==> config.mk <==
export PLATFORM = ihp-sg13g2
export DESIGN_NAME = stencil_dsp
export DESIGN_NICKNAME = d
export VERILOG_FILES = /design/src/rtl/dsp_pkg.sv /design/src/rtl/stencil_lane.sv /design/src/rtl/stencil_dsp.sv
export SDC_FILE = /design/constraint.sdc
export NUM_CORES = 2
export LEC_CHECK = 0
export ABC_AREA = 1
export BUFFER_PORTS_ARGS = -buffer_cell sg13g2_buf_2
export CORE_MARGIN = 20
export CORE_UTILIZATION = 45
export CTS_CLUSTER_DIAMETER = 30
export DETAILED_ROUTE_END_ITERATION = 8
export GPL_ROUTABILITY_DRIVEN = 0
export GPL_TIMING_DRIVEN = 1
export PLACE_DENSITY = 0.63
export SLEW_MARGIN = 10
export SYNTH_ARGS = -nofsm -noshare
export SYNTH_HDL_FRONTEND = slang
export SYNTH_SLANG_ARGS = --single-unit
==> constraint.sdc <==
create_clock -name clk -period 3.7 [get_ports clk]
set_clock_uncertainty 0.2 [all_clocks]
set_input_delay 0.74 -clock clk [delete_from_list [all_inputs] [get_ports clk]]
set_output_delay 0.74 -clock clk [all_outputs]
set_load 0.02 [all_outputs]
==> src/rtl/dsp_pkg.sv <==
`default_nettype none
// ------------------------------------------------------------------
// dsp_pkg : shared kernel modes, weights and accumulator sizing
// Rev 1.0
// ------------------------------------------------------------------
package dsp_pkg;

  typedef enum logic [1:0] {
    DSP_PASS  = 2'd0,
    DSP_GAUSS = 2'd1,
    DSP_SHARP = 2'd2,
    DSP_SOBEL = 2'd3
  } dsp_mode_t;

  localparam int GAUSS_W_C      = 4;
  localparam int GAUSS_W_EDGE   = 2;
  localparam int GAUSS_W_CORNER = 1;
  localparam int GAUSS_SHIFT    = 4;
  localparam int SHARP_W_C      = 5;
  localparam int SOBEL_W_SIDE   = 2;
  localparam int ACC_GUARD      = 5;

  function automatic int ACC_W(input int pix_w);
    return pix_w + ACC_GUARD;
  endfunction

endpackage
`default_nettype wire

==> src/rtl/stencil_lane.sv <==
`default_nettype none
// ------------------------------------------------------------------
// stencil_lane : combinational 3x3 kernel for one pixel, raw signed sum
// Rev 1.0
// ------------------------------------------------------------------
module stencil_lane
  import dsp_pkg::*;
#(
  parameter  int PIX_W = 8,
  localparam int AW    = ACC_W(PIX_W)
) (
  input  dsp_mode_t              mode,
  input  logic [PIX_W-1:0]       nw,
  input  logic [PIX_W-1:0]       n,
  input  logic [PIX_W-1:0]       ne,
  input  logic [PIX_W-1:0]       w,
  input  logic [PIX_W-1:0]       c,
  input  logic [PIX_W-1:0]       e,
  input  logic [PIX_W-1:0]       sw,
  input  logic [PIX_W-1:0]       s,
  input  logic [PIX_W-1:0]       se,
  output logic signed [AW-1:0]   sum
);

  localparam logic signed [AW-1:0] K_GC = AW'(GAUSS_W_C);
  localparam logic signed [AW-1:0] K_GE = AW'(GAUSS_W_EDGE);
  localparam logic signed [AW-1:0] K_GK = AW'(GAUSS_W_CORNER);
  localparam logic signed [AW-1:0] K_SC = AW'(SHARP_W_C);
  localparam logic signed [AW-1:0] K_SS = AW'(SOBEL_W_SIDE);

  function automatic logic signed [AW-1:0] ext(input logic [PIX_W-1:0] p);
    return signed'({{(AW-PIX_W){1'b0}}, p});
  endfunction

  logic signed [AW-1:0] xnw, xn, xne, xw, xc, xe, xsw, xs, xse;
  logic signed [AW-1:0] gauss_acc, sharp, gx, gy, abs_gx, abs_gy;

  assign xnw = ext(nw);
  assign xn  = ext(n);
  assign xne = ext(ne);
  assign xw  = ext(w);
  assign xc  = ext(c);
  assign xe  = ext(e);
  assign xsw = ext(sw);
  assign xs  = ext(s);
  assign xse = ext(se);

  assign gauss_acc = K_GC * xc + K_GE * (xn + xs + xe + xw)
                   + K_GK * (xnw + xne + xsw + xse);
  assign sharp     = K_SC * xc - xn - xs - xe - xw;
  assign gx        = (xne + K_SS * xe + xse) - (xnw + K_SS * xw + xsw);
  assign gy        = (xsw + K_SS * xs + xse) - (xnw + K_SS * xn + xne);
  assign abs_gx    = gx[AW-1] ? -gx : gx;
  assign abs_gy    = gy[AW-1] ? -gy : gy;

  always_comb begin
    sum = xc;
    case (mode)
      DSP_PASS:  sum = xc;
      DSP_GAUSS: sum = gauss_acc >>> GAUSS_SHIFT;
      DSP_SHARP: sum = sharp;
      DSP_SOBEL: sum = abs_gx + abs_gy;
      default:   sum = xc;
    endcase
  end

endmodule
`default_nettype wire

==> src/rtl/stencil_dsp.sv <==
`default_nettype none
// ------------------------------------------------------------------
// stencil_dsp : streaming 3x3 stencil engine, LANES pixels per beat
// Rev 1.0
// ------------------------------------------------------------------
module stencil_dsp
  import dsp_pkg::*;
#(
  parameter  int PIX_W  = 8,
  parameter  int LANES  = 4,
  localparam int DATA_W = PIX_W * LANES
) (
  input  logic              clk,
  input  logic              rst_n,
  input  logic              in_valid,
  output logic              in_ready,
  input  logic [DATA_W-1:0] in_top,
  input  logic [DATA_W-1:0] in_mid,
  input  logic [DATA_W-1:0] in_bot,
  input  logic [1:0]        in_mode,
  input  logic              in_sol,
  input  logic              in_eol,
  output logic              out_valid,
  input  logic              out_ready,
  output logic [DATA_W-1:0] out_data,
  output logic              out_eol,
  output logic              busy
);

  localparam int AW = ACC_W(PIX_W);

  logic en, accept, shift, drain_pending;

  // Left column only ever contributes its rightmost lane.
  logic [PIX_W-1:0]  left_px [3];
  logic [DATA_W-1:0] win_c   [3];
  logic [DATA_W-1:0] win_r   [3];
  logic              c_sol, c_eol, r_sol, r_eol;
  dsp_mode_t         c_mode, r_mode;

  logic              s0_valid, s1_valid, s1_eol;
  logic signed [AW-1:0] lane_sum [LANES];
  logic signed [AW-1:0] s1_sum   [LANES];
  logic [DATA_W-1:0] clamp_word;

  assign en       = !out_valid || out_ready;
  assign in_ready = en && !drain_pending;
  assign accept   = in_valid && in_ready;
  assign shift    = accept || (en && drain_pending);
  assign busy     = s0_valid || s1_valid || out_valid || drain_pending;

  always_ff @(posedge clk or negedge rst_n) begin
    if (!rst_n) begin
      for (int r = 0; r < 3; r++) begin
        left_px[r] <= '0;
        win_c[r]   <= '0;
        win_r[r]   <= '0;
      end
      c_sol         <= 1'b0;
      c_eol         <= 1'b0;
      r_sol         <= 1'b0;
      r_eol         <= 1'b0;
      c_mode        <= DSP_PASS;
      r_mode        <= DSP_PASS;
      s0_valid      <= 1'b0;
      drain_pending <= 1'b0;
    end else begin
      if (shift) begin
        for (int r = 0; r < 3; r++) begin
          left_px[r] <= win_c[r][(LANES-1)*PIX_W +: PIX_W];
          win_c[r]   <= win_r[r];
        end
        c_sol  <= r_sol;
        c_eol  <= r_eol;
        c_mode <= r_mode;
      end
      if (accept) begin
        win_r[0] <= in_top;
        win_r[1] <= in_mid;
        win_r[2] <= in_bot;
        r_sol    <= in_sol;
        r_eol    <= in_eol;
        r_mode   <= dsp_mode_t'(in_mode);
      end
      if (en) begin
        s0_valid <= (accept && !in_sol) || drain_pending;
      end
      // A drain cycle re-centres the eol word without consuming a beat.
      if (accept && in_eol) begin
        drain_pending <= 1'b1;
      end else if (en) begin
        drain_pending <= 1'b0;
      end
    end
  end

  for (genvar i = 0; i < LANES; i++) begin : g_lane
    logic [PIX_W-1:0] pw [3];
    logic [PIX_W-1:0] pc [3];
    logic [PIX_W-1:0] pe [3];

    for (genvar r = 0; r < 3; r++) begin : g_row
      assign pc[r] = win_c[r][i*PIX_W +: PIX_W];
      if (i == 0) begin : g_w_edge
        assign pw[r] = c_sol ? win_c[r][PIX_W-1:0] : left_px[r];
      end else begin : g_w_inner
        assign pw[r] = win_c[r][(i-1)*PIX_W +: PIX_W];
      end
      if (i == LANES - 1) begin : g_e_edge
        assign pe[r] = c_eol ? win_c[r][(LANES-1)*PIX_W +: PIX_W] : win_r[r][PIX_W-1:0];
      end else begin : g_e_inner
        assign pe[r] = win_c[r][(i+1)*PIX_W +: PIX_W];
      end
    end

    stencil_lane #(.PIX_W(PIX_W)) u_lane (
      .mode (c_mode),
      .nw   (pw[0]), .n (pc[0]), .ne (pe[0]),
      .w    (pw[1]), .c (pc[1]), .e  (pe[1]),
      .sw   (pw[2]), .s (pc[2]), .se (pe[2]),
      .sum  (lane_sum[i])
    );
  end

  always_ff @(posedge clk or negedge rst_n) begin
    if (!rst_n) begin
      s1_valid <= 1'b0;
      s1_eol   <= 1'b0;
      for (int i = 0; i < LANES; i++) s1_sum[i] <= '0;
    end else if (en) begin
      s1_valid <= s0_valid;
      s1_eol   <= c_eol;
      for (int i = 0; i < LANES; i++) s1_sum[i] <= lane_sum[i];
    end
  end

  always_comb begin
    clamp_word = '0;
    for (int i = 0; i < LANES; i++) begin
      if (s1_sum[i][AW-1]) begin
        clamp_word[i*PIX_W +: PIX_W] = '0;
      end else if (|s1_sum[i][AW-2:PIX_W]) begin
        clamp_word[i*PIX_W +: PIX_W] = '1;
      end else begin
        clamp_word[i*PIX_W +: PIX_W] = s1_sum[i][PIX_W-1:0];
      end
    end
  end

  always_ff @(posedge clk or negedge rst_n) begin
    if (!rst_n) begin
      out_valid <= 1'b0;
      out_data  <= '0;
      out_eol   <= 1'b0;
    end else if (en) begin
      out_valid <= s1_valid;
      out_data  <= clamp_word;
      out_eol   <= s1_valid && s1_eol;
    end
  end

endmodule
`default_nettype wire
**Word level (Yosys, flattened, before mapping)**

Index checks and enable logic that the tools add are counted.

- Register bits after elaboration: 314
- Input bits: 104
- Output and inout bits: 36

- Add/subtract/negate cells: 96
- $mul: 4
- Equal/unequal tests: 3
- Multiplexer cells: 28
- Reduce and logical (&&, ||, !) cells: 21

Operator list:

| cell | count |
|---|---|
| $add 13x9->13 | 22 |
| $pmux 13 s4 | 4 |
| $sub 13x9->13 | 16 |
| $add 8x9->10 | 14 |
| $mux 8 | 14 |
| $add 13x13->13 | 8 |
| $mux 13 | 8 |
| $neg 13->13 | 8 |
| $sub 13x13->13 | 8 |
| $add 12x9->12 | 8 |
| $add 8x8->9 | 8 |
| $add 11x13->13 | 4 |
| $mul 3x8->11 const A | 4 |
| $reduce_or 4->1 | 4 |
| $logic_and 1x1->1 | 6 |
| $logic_or 1x1->1 | 6 |
| $eq 2x2->1 const B | 2 |
| $logic_not 1->1 | 3 |
| $eq 2x1->1 const B | 1 |
| $logic_not 2->1 | 1 |
| $mux 1 | 2 |
| $reduce_bool 2->1 | 1 |

**Logic depth before layout (Yosys ltp)**

- Word-level depth: 8
- Gate-level depth with buffers: 52
- Depth with buffers taken out: 47

**Cells and area by module**

Synthesis repeated with hierarchy kept, for this count alone.

- Cells, all modules: 6113
- Area total of the unflattened synthesis: 73143.2 µm²

Modules (own cells, without submodules):

| module | times used | cells an instance | area each (µm²) |
|---|---|---|---|
| stencil_lane | 4 | 1169 | 11564.8 |
| stencil_dsp | 1 | 1437 | 26884.0 |

**Worst setup path before layout**

No wires, ideal clock.

- Path kind: reg-to-reg
- Start: register c_eol
- End: register s1_sum[9] in the netlist's numbering
- Setup time: 0.120 ns
- Arrival time: 3.273 ns
- Path slack: 0.107 ns
- Cell stages (with the launch flop): 49
- Path buffers: 6
- Clock period less this slack: 3.593 ns
- Cells stage by stage: dfrbpq_1 -> buf_16 -> inv_16 -> nand2_1 -> nand2_2 -> buf_16 -> xor2_1 -> nand2_2 -> inv_1 -> a21oi_2 -> inv_4 -> nand2b_2 -> buf_4 -> nand2_2 -> nand2_2 -> nand2_2 -> nand2_2 -> nand2_2 -> (+13 left out) -> nand2_2 -> xor2_1 -> nand2_2 -> nand2_2 -> nand2_2 -> nand2_2 -> nand2_2 -> nand2_2 -> nand2_1 -> nand3_1 -> nand3_1 -> nand2_2 -> nand2_1 -> nand2_2 -> nand2_2 -> nand2_2 -> nand3_1 -> a21oi_2

- Word-level cells in the longest chain between the ends: 8

RTL lines:

| what | line | RTL |
|---|---|---|
| start, declared | stencil_dsp.sv:38 | `logic c_sol, c_eol, r_sol, r_eol;` |
| start signal, assigned | stencil_dsp.sv:74 | `c_eol <= r_eol;` |
| $mux 8 | stencil_dsp.sv:110 | `assign pe[r] = c_eol ? win_c[r][(LANES-1)*PIX_W +: PIX_W] : win_r[r][PIX_W-1:0];` |
| $add 8x9->10 | stencil_lane.sv:51 | `assign gx = (xne + K_SS * xe + xse) - (xnw + K_SS * xw + xsw);` |
| $add 13x9->13 | stencil_lane.sv:51 |  |
| $sub 13x13->13 | stencil_lane.sv:51 |  |
| $neg 13->13 | stencil_lane.sv:53 | `assign abs_gx = gx[AW-1] ? -gx : gx;` |
| $mux 13 | stencil_lane.sv:53 |  |
| $add 13x13->13 | stencil_lane.sv:62 | `DSP_SOBEL: sum = abs_gx + abs_gy;` |
| $pmux 13 s4 * | stencil_lane.sv:58 | `case (mode)` |
| end, declared | stencil_dsp.sv:43 | `logic signed [AW-1:0] s1_sum [LANES];` |

Mark *: on every way between the ends. The rest lies on a longest branch, timed or not.
A chain may end at the register's enable or synchronous reset.

**Final worst setup path**

- Start: register win_c, in the netlist g_lane[1].pe[1]
- End: register s1_sum[17] in the netlist's numbering

- Word-level cells in the longest chain between the ends: 7

RTL lines:

| what | line | RTL |
|---|---|---|
| start, declared | stencil_dsp.sv:36 | `logic [DATA_W-1:0] win_c [3];` |
| start signal, assigned by index | stencil_dsp.sv:71 | `win_c[r] <= win_r[r];` |
| $add 8x9->10 | stencil_lane.sv:52 | `assign gy = (xsw + K_SS * xs + xse) - (xnw + K_SS * xn + xne);` |
| $add 13x9->13 | stencil_lane.sv:52 |  |
| $sub 13x13->13 | stencil_lane.sv:52 |  |
| $neg 13->13 | stencil_lane.sv:54 | `assign abs_gy = gy[AW-1] ? -gy : gy;` |
| $mux 13 | stencil_lane.sv:54 |  |
| $add 13x13->13 | stencil_lane.sv:62 |  |
| $pmux 13 s4 * | stencil_lane.sv:58 |  |

Marks and branches as above.

==> impl_metrics.ini <==
[run_status]
outcome = finished with violations
violations = fanout limit, setup timing

[die]
fp.coreArea_um2 = 153000
die_area_um2 = 188000
io_pins = 140
rows = 103
die_w_um = 434
chipHeight_um = 434
taps = 0
start_util_pct = 45.5

[routing]
vias = 45123
routedWlPerCell_um = 26.3
drc = 0
viasPerCell = 5.61
drtAntennaViolNets = 0
wl_metal2_um = 99300
drtIter0Drc = 3107
route.metal3.wl_um = 91000
wl_um = 211000
wl_metal4_um = 20400
drt_first_pass_iters = 7
routed.top_layer = Metal5

[grt]
overflow = 0
grt_max_degree = 17
grt_pass1_wl_um = 304000
grt_usage_pct = 14.1
grt_pass1_vias = 41137
grt_antenna_before_repair = 1

[timing]
slew_headroom_pct = 59.7
post-route-period-util_pct = 111
slew_violations = 0
worst_pin_slew_ps = 1010
finalHoldViolCount = 0
drv_fanout = 1
setup_violations = 37
fin_ws_ps = -417
fmax_ghz = 0.243
whs_ps = 82.7
fin_crit_ps = 4120
rsz0062_at_grt = true
tns_ps = -10590

[clocking]
cts_htree_levels = 4
root_buffer = buf_16
cts_tree = built
worstSkewPairLatency_ps = 350
cts_buffers = 108
clkTransAtPathRegs_ps = 20
cts-hold-fix-buffers = 0
clock-sinks = 310
clock_path_buffers = 3

[synthesis]
yosysUniqueCellTypes = 38
synth_seq_cells = 310
synth_cells = 5809
yosysSeqAreaShare_pct = 21.8
syn_area_per_cell_um2 = 12.0
synthFlopType = dfrbpq_1
yosys_warnings = 1
netlist_area_um2 = 69800
syn_nets = 5913

[finish]
final_common_cell = buf_1
synthToLayoutAreaGrowth_pct = 30.3
utilization_pct = 59.3
layout-drive-gt1-share_pct = 15.7
antenna_cells = 0
finalNetCount = 8078
final_cell_mix = 1956 x buf_1, 868 x nand2_1, 634 x xnor2_1
design_area_um2 = 90900
fill_cells = 8811

[setup_path]
cp_slowest_stage_delay_ps = 200
cp_max_fo = 3
cp-end-kind = register
cp_data_required_time_ps = 3730
critPathKind = reg2reg
slowest_stage = dfrbpq_2
cp_common_cell = nand2_2
start_kind = register
worst_ep_arrival_time_ps = 4140

[place]
portBuffers = 139
dp_hpwl_um = 176000
place_area_um2 = 80700

[worst_hold_path]
hold_path.class = reg2reg

[job]
cap_violations = 0
cell usage after synthesis (31+ instances only):
cell / instances / area, um2
nand2_1: 983 / 7130
xnor2_1: 634 / 9200
inv_1: 566 / 3080
nor2_1: 477 / 3460
a21oi_1: 458 / 4150
xor2_1: 427 / 6200
o21ai_1: 417 / 3780
dfrbpq_1: 310 / 15200
nand2_2: 296 / 3220
nand3_1: 257 / 2330
nor2b_1: 153 / 1390
nand2b_1: 142 / 1290
buf_1: 126 / 914
buf_2: 63 / 572
mux2_1: 52 / 943
buf_8: 46 / 1090
a21oi_2: 43 / 624
and2_1: 43 / 390
a22oi_1: 35 / 380
buf_16: 34 / 1540
a21o_1: 33 / 419
nor2_2: 32 / 348
buf_4: 31 / 450
repair_timing:
| action | CTS | global route |
|---|---|---|
| endpoints found under the setup margin | 35 | 44 |
| pin swaps | 179 | 236 |
| setup buffers | 266 | 170 |
| resized for setup | 184 | 154 |
| cloned | 0 | 0 |
| endpoints found under the hold margin | 0 | 0 |
critical path: cells and delay by family (launching register included):
kind                   cells  cell delay, ps
AO/OA/AOI/OAI              4             310
XOR/XNOR                   7            1020
buffers and inverters     13            1070
flip-flops                 1             200
AND/OR/NAND/NOR           19            1150
per-stage QoR:
stage | setup WS [ps] | std cells
2_1_floorplan | 107 | 5809
3_3_place_gp | -441 | 7467
3_5_place_dp | -484 | 7467
4_1_cts | -257 | 7902
5_1_grt | -642 | 8042
6_report | -417 | 8042
state kept, by name, summed over array words and instances (netlist names), 2 cells and up:
| register | count |
|---|---|
| c_mode | 2 |
| win_r | 96 |
| g_lane.pc | 24 |
| left_px | 24 |
| g_lane.pe | 72 |
| out_data | 32 |
| s1_sum | 48 |
| r_mode | 2 |
metal layers:
layer   GRT usage (%)  vias up
Metal1              -    22858
Metal2           33.7    20050
Metal3           22.6     2152
Metal4           1.56       63
Metal5              0        -
path summary, 6_finish.rpt:
kind / from / to / slack, ps / cells past startpoint
worst max-delay path: g_lane[1].pe[1] / s1_sum[17] / -420 / 43
worst min-delay path: out_eol / out_eol / 80 / 2
worst max register to register: g_lane[1].pe[1] / s1_sum[17] / -420 / 43
worst min register to register: out_eol / out_eol / 80 / 2
max in group asynchronous: rst_n / s1_sum[13] / 1800 / 5
min in group asynchronous: rst_n / win_r[35] / 490 / 1
cell type report:
type / instances / area [um2] / share of cell area, %
clock buffer: 133 / 5640 / 6.21
clock inverter: 45 / 319 / 0.351
inverter: 610 / 3530 / 3.88
multi-input combinational: 4589 / 47400 / 52.1
sequential: 310 / 15200 / 16.8
timing repair buffer: 2355 / 18800 / 20.6
cells by family (layout without fill, tap and decap cells):
kind of cell / count (synthesis) / in the layout / share of synthesized area (%)
xor+xnor: 1061 / 1061 / 22.1
mux: 52 / 52 / 1.35
buf+inv: 910 / 3143 / 11.6
simple gates: 2478 / 2478 / 29.6
flops: 310 / 310 / 21.8
compound gates: 998 / 998 / 13.7
Power is not shown: default switching activity piles up to over one toggle a cycle in this logic, so the estimate is an artifact.
